`config.mk`:
```
export PLATFORM = asap7
export DESIGN_NAME = ctrl_seq
export DESIGN_NICKNAME = d
export VERILOG_FILES = /design/src/rtl/ctrl_seq.sv
export SDC_FILE = /design/constraint.sdc
export NUM_CORES = 1
export LEC_CHECK = 0
export BUFFER_PORTS_ARGS = -buffer_cell BUFx2_ASAP7_75t_R
export CAP_MARGIN = 5
export CORE_MARGIN = 1
export CORE_UTILIZATION = 54
export CORNER = TC
export CTS_CLUSTER_SIZE = 40
export DETAILED_ROUTE_END_ITERATION = 16
export PLACE_DENSITY = 0.8
export SLEW_MARGIN = 40
export SYNTH_ARGS = -nofsm -noshare
export SYNTH_HDL_FRONTEND = slang
export SYNTH_SLANG_ARGS = --single-unit
export TNS_END_PERCENT = 10
```
`constraint.sdc`:
```
# times in ps, capacitances in fF
create_clock -name Clk -period 310 [get_ports Clk]
set_input_delay 77.5 -clock Clk [delete_from_list [all_inputs] [get_ports Clk]]
set_output_delay 77.5 -clock Clk [all_outputs]
set_load 2 [all_outputs]
```
`src/rtl/ctrl_seq.sv`:
```
// ctrl_seq: sequencing control unit between instruction fetch and datapath.
// Decodes the 15-opcode ISA, resolves branches against the ALU flag, stalls
// fetch while a load waits on data memory, and runs a start/halt handshake
// with a saturating cycle counter for the test harness.
//
// Ports:
//   Clk, Reset            clock; asynchronous active-high reset
//   Start                 begin/restart program (honoured in IDLE and HALT)
//   Instruction[IW-1:0]   current machine word; opcode in the top four bits
//   Flag                  ALU condition flag from the last sne/seq
//   PcEn, BranchEn        fetch advance / branch taken (BranchEn only with PcEn)
//   TargSel[1:0]          branch target select, taken straight from Instruction
//   RegWrEn, MemWrEn, MemRdEn, ALUEn, FlagWrEn   datapath enables
//   AluOp[3:0]            opcode when ALUEn, else 0
//   Stall                 load in progress, hold PC
//   Ack                   program halted
//   IllegalOp             sticky: reserved encoding executed
//   CycleCount[CNTW-1:0]  cycles spent running, saturating
module ctrl_seq #(
  parameter int unsigned IW      = 9,
  parameter int unsigned MEM_LAT = 1,
  parameter int unsigned CNTW    = 16
) (
  input  logic            Clk,
  input  logic            Reset,
  input  logic            Start,
  input  logic [IW-1:0]   Instruction,
  input  logic            Flag,
  output logic            PcEn,
  output logic            BranchEn,
  output logic [1:0]      TargSel,
  output logic            RegWrEn,
  output logic            MemWrEn,
  output logic            MemRdEn,
  output logic            ALUEn,
  output logic            FlagWrEn,
  output logic [3:0]      AluOp,
  output logic            Stall,
  output logic            Ack,
  output logic            IllegalOp,
  output logic [CNTW-1:0] CycleCount
);

  localparam int unsigned LATW = 4;

  typedef enum logic [1:0] {
    S_IDLE    = 2'd0,
    S_RUN     = 2'd1,
    S_MEMWAIT = 2'd2,
    S_HALT    = 2'd3
  } state_t;

  state_t          state_q, state_d;
  logic [LATW-1:0] wait_q, wait_d;
  logic [CNTW-1:0] cnt_q, cnt_d;
  logic            illegal_q, illegal_d;

  logic [3:0] opcode;
  logic       is_halt;

  assign opcode  = Instruction[IW-1:IW-4];
  assign is_halt = &Instruction;

  // Target select is a raw field; at the narrowest width only one bit exists.
  if (IW >= 7) begin : g_targ_full
    assign TargSel = Instruction[IW-6:IW-7];
  end else begin : g_targ_narrow
    assign TargSel = {Instruction[0], 1'b0};
  end

  // State register and counters.
  always_ff @(posedge Clk or posedge Reset) begin
    if (Reset) begin
      state_q   <= S_IDLE;
      wait_q    <= '0;
      cnt_q     <= '0;
      illegal_q <= 1'b0;
    end else begin
      state_q   <= state_d;
      wait_q    <= wait_d;
      cnt_q     <= cnt_d;
      illegal_q <= illegal_d;
    end
  end

  // Next state and state-qualified decode.
  always_comb begin
    state_d   = state_q;
    wait_d    = wait_q;
    cnt_d     = cnt_q;
    illegal_d = illegal_q;
    PcEn      = 1'b0;
    BranchEn  = 1'b0;
    RegWrEn   = 1'b0;
    MemWrEn   = 1'b0;
    MemRdEn   = 1'b0;
    ALUEn     = 1'b0;
    FlagWrEn  = 1'b0;
    Stall     = 1'b0;
    Ack       = 1'b0;

    if ((state_q == S_RUN || state_q == S_MEMWAIT) && cnt_q != {CNTW{1'b1}}) begin
      cnt_d = cnt_q + CNTW'(1);
    end

    case (state_q)
      S_IDLE: begin
        if (Start) begin
          state_d   = S_RUN;
          cnt_d     = '0;
          illegal_d = 1'b0;
        end
      end

      S_RUN: begin
        case (opcode)
          4'b0100, 4'b0101, 4'b0110, 4'b0111, 4'b1110: begin
            ALUEn   = 1'b1;
            RegWrEn = 1'b1;
            PcEn    = 1'b1;
          end
          4'b1001, 4'b1010: begin
            ALUEn    = 1'b1;
            FlagWrEn = 1'b1;
            PcEn     = 1'b1;
          end
          4'b1000, 4'b1100: begin
            RegWrEn = 1'b1;
            PcEn    = 1'b1;
          end
          4'b0010, 4'b0011: begin
            MemWrEn = 1'b1;
            PcEn    = 1'b1;
          end
          4'b1011: begin
            PcEn     = 1'b1;
            BranchEn = Flag;
          end
          4'b1101: begin
            PcEn     = 1'b1;
            BranchEn = ~Flag;
          end
          4'b0000, 4'b0001: begin
            MemRdEn = 1'b1;
            if (MEM_LAT == 0) begin
              RegWrEn = 1'b1;
              PcEn    = 1'b1;
            end else begin
              Stall   = 1'b1;
              wait_d  = LATW'(MEM_LAT);
              state_d = S_MEMWAIT;
            end
          end
          4'b1111: begin
            // All-ones word halts; any other reserved word is a flagged NOP.
            if (is_halt) begin
              state_d = S_HALT;
            end else begin
              PcEn      = 1'b1;
              illegal_d = 1'b1;
            end
          end
          default: ;
        endcase
      end

      S_MEMWAIT: begin
        MemRdEn = 1'b1;
        wait_d  = wait_q - LATW'(1);
        // Last wait cycle writes back and releases fetch.
        if (wait_q <= LATW'(1)) begin
          RegWrEn = 1'b1;
          PcEn    = 1'b1;
          state_d = S_RUN;
        end else begin
          Stall = 1'b1;
        end
      end

      S_HALT: begin
        Ack = 1'b1;
        if (Start) begin
          state_d   = S_RUN;
          cnt_d     = '0;
          illegal_d = 1'b0;
        end
      end

      default: state_d = S_IDLE;
    endcase

    AluOp = ALUEn ? opcode : 4'd0;
  end

  assign IllegalOp  = illegal_q;
  assign CycleCount = cnt_q;

endmodule

```
Word-level counts from Yosys, hierarchy flattened
Cells that the tools add are included.
{"block": "word_totals", "latch_bits": 0, "input_bits": 13, "n_memories": 0, "mem_bits_ro": 0, "regBits": 23, "mem_bits_rw": 0}
{"block": "classes", "bitwise_logic": 1, "shift": 0, "n_div": 0, "n_eq_ne": 26, "muxes": 34, "add_sub_neg": 2, "n_reduce_logical": 17, "mul": 0, "n_lt_le_gt_ge": 1}
{"cell": "$mux W16", "count": 3}
{"cell": "$eq A4 B4 Y1 const B", "count": 8}
{"cell": "$add A16 B1 Y16 const B", "count": 1}
{"cell": "$eq A4 B3 Y1 const B", "count": 4}
{"cell": "$mux W1", "count": 16}
{"cell": "$ne A16 B16 Y1 const B", "count": 1}
{"cell": "$pmux W1 S2", "count": 7}
{"cell": "$reduce_or A7 Y1", "count": 2}
{"cell": "$reduce_or A13 Y1", "count": 1}
{"cell": "$reduce_and A9 Y1", "count": 1}
{"cell": "$eq A4 B2 Y1 const B", "count": 2}
{"cell": "$mux W4", "count": 2}
{"cell": "$ne A2 B1 Y1 const B", "count": 4}
{"cell": "$pmux W4 S2", "count": 1}
{"cell": "$reduce_and A4 Y1", "count": 2}
{"cell": "$reduce_or A2 Y1", "count": 4}
{"cell": "$mux W2", "count": 3}
{"cell": "$pmux W2 S3", "count": 1}
{"cell": "$eq A2 B2 Y1 const B", "count": 2}
{"cell": "$eq A4 B1 Y1 const B", "count": 1}
{"cell": "$le A4 B1 Y1 const B", "count": 1}
{"cell": "$logic_not A4 Y1", "count": 1}
{"cell": "$pmux W2 S2", "count": 1}
{"cell": "$reduce_bool A2 Y1", "count": 2}
{"cell": "other kinds (10)", "count": 10}

Depth between registers and ports, before layout
Gate-level depths: netlist of run 1.
{"block": "depth", "word_depth": 6, "mapped_depth": 7, "ltp_nobuf": 4}

Worst setup path after synthesis of run 1
Ideal clock, no wire load.
{"block": "synth_timing", "kind": "input port to output port", "startpoint": "in Instruction[8]", "endpoint": "out PcEn", "path_buffers": 1, "arrival_ps": 218.6, "required_ps": 232.5, "path_slack_ps": 13.9, "path_stages": 5, "path_cell_list": "BUFx2 -> AND4x1 -> AND4x1 -> INVx1 -> AO32x1"}
{"block": "synth_via", "elab_chain_len": 4}
{"item": "start, declared", "line": "27", "rtl": "input logic [IW-1:0] Instruction,"}
{"item": "$eq A4 B4 Y1, or another cell as far along", "line": "116", "rtl": "case (opcode)"}
{"item": "$reduce_or A13 Y1 (no source line) / $mux W1 (equally long branches)"}
{"item": "$pmux W1 S2 *", "line": "116"}
{"item": "$pmux W1 S2 *", "line": "106", "rtl": "case (state_q)"}
{"item": "end, declared", "line": "29", "rtl": "output logic PcEn,"}
Mark *: on every way between the ends. The rest lies on a longest branch, timed or not.

Worst setup path after layout of run 1
{"block": "layout_timing", "startpoint": "reg state_q[1]", "endpoint": "out AluOp[1]"}
{"block": "layout_via", "elab_chain_len": 3}
{"item": "start, declared", "line": "53", "rtl": "state_t state_q, state_d;"}
{"item": "start signal, assigned", "line": "79", "rtl": "state_q <= state_d;"}
{"item": "$eq A2 B1 Y1", "line": "106"}
{"item": "$mux W1", "line": "106"}
{"item": "$mux W4", "line": "192", "rtl": "AluOp = ALUEn ? opcode : 4'd0;"}
{"item": "end, declared", "line": "37", "rtl": "output logic [3:0] AluOp,"}
Every way passes these cells.

==> results of run 1 <==
## placed cells by master, fill, tap and decap left out, types with 8 or more instances in the layout
| master | count |
|---|---|
| BUFx2 | 44 |
| TIEHIx1 | 23 |
| OR3x1 | 9 |
| OAI21x1 | 8 |
| AND2x2 | 11 |
| AND4x1 | 8 |
| INVx1 | 30 |
| AO21x1 | 10 |
| OA211x2 | 10 |
| DFFASRHQNx1 | 23 |
| BUFx3 | 27 |
## cell type report
cell class | instances | area [sq um] | area share
sequential | 23 | 8.719 | 0.2789
inverter | 31 | 1.371 | 0.04384
timing repair buffer | 73 | 6.124 | 0.1959
multi-input combinational | 117 | 12.35 | 0.3951
tie | 23 | 1.006 | 0.03218
clock buffer | 4 | 0.2916 | 0.009328
tap | 48 | 1.400 | 0.04478
## worst register-to-register path: stages (launching register included)
cell         delay (ps)
DFFASRHQNx1          80
BUFx3                28
BUFx3                20
XNOR2x1              45
OR4x1                62
OR4x1                46
AO21x2               28
## through the flow
stage / std cells / hold WS (ps)
6_report: 319 / 26.32
2_1_floorplan: 205 / 64.97
5_1_grt: 319 / 25.40
3_3_place_gp: 304 / 68.21
3_5_place_dp: 307 / 68.57
4_1_cts: 316 / 27.28
## state kept, by name, indices dropped and copies added (netlist names)
signal and count:
wait_q 4, state_q 2, CycleCount 16, IllegalOp 1
## Yosys cell counts
cell type and instances:
AO32x1 5, OR4x2 1, OA211x2 10, OR5x1 4, OR2x2 4, NAND2x1 6
NOR3x1 2, AND4x1 8, AO22x1 1, AND5x1 1, AND2x2 11, OAI21x1 8
XNOR2x1 1, INVx1 31, XOR2x2 2, BUFx2 7, AND3x2 1, BUFx3 4
AO31x2 1, AO21x1 10, OR4x1 5, NOR2x1 7, AOI211x1 3, DFFASRHQNx1 23
AO221x1 1, AO21x2 2, TIEHIx1 1, OA21x2 3, AOI21x1 3, OR3x1 10
AND3x1 7
## logic make-up (layout without fill, tap and decap cells)
kind of cell              after synthesis  after routing  share of synthesized area
DFF                                    23             23                     0.3740
and+or+nand+nor                        67             67                     0.2739
xor gates and xnor gates                3              3                    0.02126
buffers and inverters                  42            108                    0.09506
AOI/OAI and AO/OA                      47             47                     0.2339
other                                   1             23                   0.001876
## repair_timing
item,4_1_cts,5_1_grt
endpoints found under the setup margin,12,12
resized for setup,5,4
pin swaps,4,0
hold buffers,0,0
setup buffers,5,3
## power breakdown
part / switching [uW] / internal, uW
registers: 8.64 / 77.8
logic: 64.9 / 65.8
clock network: 25.0 / 13.2
total: 98.5 / 157
## final timing paths
check	start	end	slack (ps)	cells past startpoint
max in group asynchronous	Reset	CycleCount[12]	193	5
min reg2reg	IllegalOp	IllegalOp	66	2
min in group Clk	Start	CycleCount[15]	64	3
min	Reset	wait_q[1]	26	2
max reg2reg	state_q[1]	CycleCount[13]	-0.2	6
max	state_q[1]	AluOp[1]	-12	4
## routing by layer
metal / share of wire / track usage / vias up
M7: 0 / 0 / -
M6: 0 / 0 / 0
M5: 0.041 / 0.02759 / 0
M4: 0.12 / 0.03182 / 25
M3: 0.48 / 0.1591 / 145
M2: 0.36 / 0.1708 / 1090
M1: - / - / 794
==> results.md, run 1 <==
- Outcome: finished, violations left
- Failing checks: negative setup slack
- Placed cell areas: 30.03 sq um
- Pin count of the biggest net entering global routing: 13
- Die W: 8.570 um
- Peak VDD IR: 2.793 mV
- Crit path DAT: 245 ps
- Worst skew pair latency: 48 ps
- Dpl hpwl: 389.3 um
- Die height: 8.570 um
- Crit path time final: 322.2 ps
- Clk buf depth: 2
- Port Buffer Count: 44
- Mean Syn Cell Area: 0.1274 sq um
- Tightest Hold Check Type: in2async
- Antenna diodes: 0
- Slew headroom: 0.7184
- Register area share after synthesis: 0.3740
- Final TNS setup: -82.00 ps
- Netlist cell types: 31
- Row count: 24
- H-tree depth: 1
- First-pass GRT wire length: 785 um
- Tot Pwr: 255.4 uW
- Cts bufs inserted: 3
- I/O pins: 45
- Most frequent CP cell: AND2x2
- Fillers: 235
- DR DRC count: 0
- Netlist Area Pre-Place: 23.31 sq um
- Synthesized instance count: 183
- Clk slew on worst S/H paths: 36 ps
- M3 routed WL: 236 um
- Fin worst setup slack: -12.23 ps
- Clock Skew: 4.200 ps
- Area contributors post-synth: DFFASRHQNx1 (37%), INVx1 (5.8%), OA211x2 (5.0%)
- # setup viols final: 11
- Final hold violation count: 0
- Unrepaired setup endpoints after global routing: true
- Post-Route WL: 487 um
- Slew at the pin closest to its max-slew limit: 90.11 ps
- Routability congestion estimate: 0.5150
- M2 WL: 173 um
- Detailed-route via count: 2054
- Post-route ant nets: 0
- Total GRT Usage: 0.07996
- Crit share post-route: 1.039
- Critical Path Max Stage Delay: 80 ps
- Yosys top cell by area: DFFASRHQNx1
- Layout cell share with drive strength beyond 1: 0.4207
- PwrDens: 8169 nW/um^2
- Via/cell ratio: 6.439
- #FFs+latches synth: 23
- Nets@finish: 285
- M4 wire length: 57 um
- Setup crit start kind: register
- Die Area: 73.44 sq um
- Leakage power: 0.02598 uW
- Wire per inst: 1.527 um
- CP Class: reg2out
- Iter 0 DRT Violations: 33
- Critical Path End Type: primary output
- Initial Util: 0.5506
- CTS sink count: 23
- Final Max Slew Viols: 0
- Dpl ws: -0.9183 ps
- Finished Core Util: 0.7383
- Layout area overhead: 34.09%
- CP Cell Sequence: AND2x2 > OA211x2 > AND2x2 > BUFx6f
- Gr ovfl total: 0
- Worst Path Max Fanout: 4
- Clock Tree Root: BUFx2
- Worst path top cell family by delay: flip-flops
- YS warnings: 1
- CTS tree: done
- Vias in the first global route: 1832
- Worst EP required: 233 ps
- Worst path slowest cell: DFFASRHQNx1
- Max-Cap Viols: 0
- Core ar.: 42.34 sq um
- Max Fclk: 3103 MHz
- Design area: 31.26 sq um
- First-pass DRT Iterations: 3
- Post-synth top area share: 0.3740
- Crit path buf inv count: 1
Note: power is estimated with default switching activity, not from simulation.
==> run 2: changes to the inputs <==
CORE_ASPECT_RATIO = 1.75   (was unset)
RECOVER_POWER = 100   (was unset)
clock period = 370 ps   (was 310 ps; I/O delays follow)
==> results.md, run 2 (synthesis gave the netlist of run 1 again) <==
- Outcome: finished clean
- CP Cell Sequence: AND2x2 > OA211x2 > AND2x2 > BUFx2
- Pin count of the biggest net entering global routing: 24 (+11)
- Vias in the first global route: 1871 (+2.1%)
- Finished Core Util: 0.7040 (-0.03429)
- Most frequent CP cell: AND2x2
- CTS sink count: 23 (unchanged)
- CP Class: reg2out
- Layout area overhead: 24.20%
- Slew at the pin closest to its max-slew limit: 191.1 ps (+101.0 ps)
- Port Buffer Count: 44 (unchanged)
- Detailed-route via count: 1824 (-11%)
- Crit share post-route: 0.9673
- Layout cell share with drive strength beyond 1: 0.3510 (-0.06964)
- Iter 0 DRT Violations: 42 (+27%)
- Max Fclk: 2794 MHz
- Post-route ant nets: 0 (unchanged)
- Dpl hpwl: 379.1 um (-2.6%)
- Placed cell areas: 28.52 sq um (-5.0%)
- # setup viols final: 0 (-11)
- Max-Cap Viols: 0 (unchanged)
- Die Area: 74.47 sq um (+1.4%)
- Worst Path Max Fanout: 11 (+7)
- Final Max Slew Viols: 0 (unchanged)
- Core ar.: 41.13 sq um (-2.9%)
- Worst skew pair latency: 48 ps (about the same)
- Final hold violation count: 0 (unchanged)
- Post-cts repair resize count: 0 (-5)
- First-pass GRT wire length: 801 um (+2.0%)
- Slew headroom: 0.4029 (-0.3155)
- Clock Skew: 4.265 ps (+0.06535 ps)
- Routability congestion estimate: 0.5416 (+5.2%)
- Post-Route WL: 470 um (-3.5%)
- Antenna diodes: 0 (unchanged)
- Leakage power: 0.02136 uW (-18%)
- Cts bufs inserted: 3 (unchanged)
- Peak VDD IR: 2.571 mV (-8.0%)
- Initial Util: 0.5668 (+0.01620)
- CTS tree: done
- Worst EP required: 278 ps (+45 ps)
- PwrDens: 6807 nW/um^2 (-17%)
- H-tree depth: 1 (unchanged)
- I/O pins: 45 (unchanged)
- Total GRT Usage: 0.08041 (+0.0004530)
- Clock Tree Root: BUFx2
- Gr ovfl total: 0 (unchanged)
- Die height: 10.69 um (+25%)
- Most frequent cells in the layout: BUFx2 (50), INVx1 (31), DFFASRHQNx1 (23), TIEHIx1 (23), AND2x2 (11)
- Crit path time final: 357.9 ps
- Setup crit start kind: register
- Critical Path Max Stage Delay: 79 ps (about the same)
- Design area: 28.96 sq um (-7.4%)
- Commonest non-fill, non-tap cell in the layout: BUFx2
- Wire per inst: 1.531 um (+0.28%)
- Crit path DAT: 265 ps (+21 ps)
- Tightest Hold Check Type: reg2reg
- Clk slew on worst S/H paths: 38 ps (+2 ps)
- Via/cell ratio: 5.941 (-7.7%)
- Max FFs per register: 16 (unchanged)
- Clk buf depth: 2 (unchanged)
- Critical Path End Type: primary output
- Worst path slowest cell: DFFASRHQNx1
- Die W: 6.966 um (-19%)
- DR DRC count: 0 (unchanged)
- First-pass DRT Iterations: 4 (+1)
- Fillers: 245 (+4.3%)
- Hold Buf Count CTS: 0 (unchanged)
- Nets@finish: 259 (-9.1%)
- Final TNS setup: 0 ps (+82.00 ps)
- Row count: 31 (+29%)
- Unrepaired setup endpoints after global routing: false
run 2: cell count changes in the layout (fill, tap and decap cells not counted):
cell	before	now
BUFx4f	1	0
INVx2	1	0
BUFx6f	5	0
OR3x2	1	0
BUFx3	27	1
INVx1	30	31
BUFx2	44	50
OR3x1	9	10
run 2: cell type report:
class / count / area (sq um) / share of cell area
clock buffer: 4 / 0.2916 / 0.01007
tie: 23 / 1.006 / 0.03474
sequential: 23 / 8.719 / 0.3011
multi-input combinational: 117 / 12.33 / 0.4260
inverter: 31 / 1.356 / 0.04683
timing repair buffer: 47 / 3.441 / 0.1188
tap: 62 / 1.808 / 0.06244
run 2: routing by layer:
| metal | global-route usage | up-vias | part of all wire | wire [um] |
|---|---|---|---|---|
| M4 | 0.03319 | 17 | 0.094 | 44 |
| M3 | 0.1882 | 77 | 0.55 | 259 |
| M2 | 0.1313 | 989 | 0.31 | 145 |
| M1 | - | 741 | - | - |
| M6 | 0 | 0 | 0 | 0 |
| M7 | 0 | - | 0 | 0 |
| M5 | 0.03497 | 0 | 0.043 | 20 |
run 2: report_power, final:
part	total [uW]	switching [uW]	internal [uW]
registers	78.2	12.9	65.2
clock network	32.5	21.4	11.1
logic	86.5	45.8	40.7
total	197	80.1	117
run 2: worst paths after layout:
| check | startpoint | end | slack (ps) | cells past startpoint |
|---|---|---|---|---|
| setup / recovery | state_q[1] | AluOp[1] | 12 | 4 |
| hold / removal | CycleCount[15] | CycleCount[15] | 68 | 1 |
| setup reg to reg | state_q[0] | CycleCount[13] | 67 | 5 |
| min in group asynchronous | Reset | CycleCount[0] | 86 | 2 |
| hold reg to reg | CycleCount[15] | CycleCount[15] | 68 | 1 |
| max in group asynchronous | Reset | IllegalOp | 251 | 2 |
run 2: repair_timing:
| action | 4_1_cts | 5_1_grt |
|---|---|---|
| hold endpoints to repair | 0 | 0 |
| setup buffers | 2 | 0 |
| endpoints found under the setup margin | 3 | 0 |
run 2: critical path: cells and delay by family, from the launching register on:
family	cells	cell delay, ps
DFF	1	79
and+or+nand+nor	2	65
AOI/OAI and AO/OA	1	51
buffers and inverters	1	21
run 2: stage by stage:
stage               total power (uW)  hold slack (ps)  instances  setup slack, ps
floorplan                      145.1            64.97        205            43.93
global placement               165.4            70.04        301            19.38
detailed placement             166.1            70.19        301            19.29
CTS                            197.9            68.45        307            11.41
global route                   204.0            70.44        307            4.858
finish                         197.1            67.62        307            12.09
==> run 3: changes to the inputs <==
ABC_AREA = 1   (was unset)
CORE_UTILIZATION = 55   (was 54)
PLACE_DENSITY = 0.81   (was 0.8)
==> results.md, run 3 <==
- Post-route ant nets: 0 (unchanged)
- Critical Path End Type: primary output
- Netlist cell types: 27 (-13%)
- Final hold violation count: 0 (unchanged)
- CTS sink count: 23 (unchanged)
- Register area share after synthesis: 0.3431 (-0.03090)
- Synthesized instance count: 208 (+14%)
- Die W: 7.138 um (+2.5%)
- Asr flop ratio synth: 1.000 (unchanged)
- Final TNS setup: 0 ps (unchanged)
- Routability congestion estimate: 0.5876 (+8.5%)
- Antenna diodes: 0 (unchanged)
- Leakage power: 0.02346 uW (+9.8%)
- Post-Route WL: 483 um (+2.8%)
- Max-Cap Viols: 0 (unchanged)
- Dpl ws: 28.12 ps (+8.838 ps)
- H-tree depth: 1 (unchanged)
- Crit path DAT: 267 ps (+2 ps)
- Detailed-route via count: 1874 (+2.7%)
- Crit path time final: 359.5 ps (+1.605 ps)
- Port Buffer Count: 44 (unchanged)
- First-pass GRT wire length: 828 um (+3.4%)
- Slew at the pin closest to its max-slew limit: 71.16 ps (-119.9 ps)
- Dpl hpwl: 421.9 um (+11%)
- Outcome: finished clean
- Iter 0 DRT Violations: 17 (-60%)
- Multi-input gate area: 14.16 sq um (+15%)
- Via/cell ratio: 5.416 (-8.8%)
- Top cells by count, synth: INVx1 (42), NOR2x1 (24), DFFASRHQNx1 (23)
- Hold Buf Count CTS: 0 (unchanged)
- Netlist Area Pre-Place: 25.41 sq um (+9.0%)
- Worst r2r src: state_q[1]
- DR DRC count: 0 (unchanged)
- Worst Path Max Fanout: 6 (-5)
- Pin count of the biggest net entering global routing: 13 (-46%)
- Most numerous cell in the Yosys netlist: INVx1
- Layout area overhead: 25.99%
- Finished Core Util: 0.7079 (+0.003924)
- CP startpoint: state_q[1]
- CP Class: reg2out
- Worst skew pair latency: 48 ps (about the same)
- Crit share post-route: 0.9717 (+0.004337)
- Setup crit start kind: register
- Design area: 32.02 sq um (+11%)
- Die Area: 78.46 sq um (+5.4%)
- Initial Util: 0.5619 (-0.004914)
- Area contributors post-synth: DFFASRHQNx1 (34%), NOR2x1 (8.3%), INVx1 (7.2%)
- Slew headroom: 0.7776 (+0.3747)
- Mean Syn Cell Area: 0.1222 sq um (-4.1%)
- Cts bufs inserted: 3 (unchanged)
- Die height: 10.99 um (+2.8%)
- Max FFs per register: 16 (unchanged)
- YS warnings: 1 (unchanged)
- Post-synth top area share: 0.3431 (-0.03090)
- M3 routed WL: 294 um (+14%)
- Placed cell areas: 31.13 sq um (+9.2%)
- CTS tree: done
- Clk slew on worst S/H paths: 38 ps (about the same)
- PwrDens: 10900 nW/um^2 (+60%)
- # setup viols final: 0 (unchanged)
- #FFs+latches synth: 23 (unchanged)
- Final Max Slew Viols: 0 (unchanged)
- Peak VDD IR: 5.783 mV (+120%)
- Layout cell share with drive strength beyond 1: 0.3464 (-0.004592)
- Clock Tree Root: BUFx2
- Yosys top cell by area: DFFASRHQNx1
- Clock Skew: 4.313 ps (+0.04795 ps)
- Wire per inst: 1.396 um (-8.8%)
- Row count: 33 (+6.5%)
- Commonest non-fill, non-tap cell in the layout: BUFx2
- Unrepaired setup endpoints after global routing: true
- Nets@finish: 294 (+14%)
- Most used DFF post-synth: DFFASRHQNx1
- Fin worst setup slack: 10.48 ps (-1.605 ps)
- Most frequent cells in the layout: BUFx2 (50), INVx1 (41), NOR2x1 (24)
- M2 WL: 137 um (-5.5%)
- Max Fclk: 2782 MHz (-0.45%)
- Fillers: 273 (+11%)
- Tightest Hold Check Type: in2async
- Total GRT Usage: 0.07942 (-0.0009954)
- M4 wire length: 35 um (-20%)
- I/O pins: 45 (unchanged)
- First-pass DRT Iterations: 4 (unchanged)
- Clk buf depth: 2 (unchanged)
- Worst EP required: 278 ps (about the same)
- Vias in the first global route: 1962 (+4.9%)
- Gr ovfl total: 0 (unchanged)
- Core ar.: 45.23 sq um (+10%)
- Reg area: 8.719 sq um (unchanged)
==> run 3: cell count changes in the layout (fill, tap and decap cells not counted), sizes merged, moves of 7 or more <==
cell   delta
AOI21    +10
NOR2     +22
NAND2    +12
OR3       -7
INV      +14
OA211    -10
==> run 3: routing by layer <==
layer  track usage  vias to the layer above  part of all wire
M1               -                      771                 -
M2          0.1230                     1014              0.28
M3          0.2014                       66              0.61
M4         0.02846                       23             0.072
M5         0.02330                        0             0.033
M6               0                        0                 0
M7               0                        -                 0
==> run 3: per-stage QoR <==
step / std cells / total power [uW] / hold slack, ps
after floorplan: 230 / 263.8 / 55.00
after detailed placement: 336 / 300.8 / 58.05
after global routing: 346 / 365.3 / 44.77
after CTS: 344 / 342.4 / 48.06
after global placement: 334 / 297.9 / 56.87
final: 346 / 348.9 / 46.58
==> run 3: cells by family (layout without fill, tap and decap cells) <==
logic type	after synthesis	count (layout)	synth area share
flip-flops	23	23	0.3431
buffers and inverters	51	101	0.1044
XOR/XNOR	1	1	0.006311
other	1	23	0.001721
AND/OR/NAND/NOR	86	86	0.3448
AO/OA/AOI/OAI	46	46	0.1997
==> run 3: repair_timing <==
item | 4_1_cts | 5_1_grt
gates resized for setup | 0 | 4
setup buffers | 4 | 2
pin swaps | 0 | 1
gates cloned | 0 | 0
endpoints found under the setup margin | 8 | 7
==> run 3: final timing paths <==
path	cells after the start	slack [ps]	to
setup / recovery	5	10	RegWrEn
hold / removal	2	47	state_q[0]
setup reg to reg	6	64	CycleCount[3]
hold reg to reg	1	56	IllegalOp
max in group asynchronous	3	256	CycleCount[10]
min in group Clk	1	56	IllegalOp
==> run 3: layout make-up <==
class / instances / share of cell area
clock buffer: 4 / 0.009107
sequential: 23 / 0.2723
tap: 66 / 0.06011
tie: 23 / 0.03142
inverter: 45 / 0.06375
timing repair buffer: 52 / 0.1211
multi-input combinational: 133 / 0.4422
==> run 3: critical path: stages (launching register included) <==
cell	delay, ps
DFFASRHQNx1	83
NAND2x2	30
INVx2	19
AND3x4	34
OR3x1	28
BUFx2	23
==> run 3: power breakdown <==
| group | internal (uW) | switching, uW |
|---|---|---|
| combinational | 94.3 | 128 |
| sequential | 77.8 | 16.1 |
| clock | 11.1 | 21.5 |
| total | 183 | 166 |
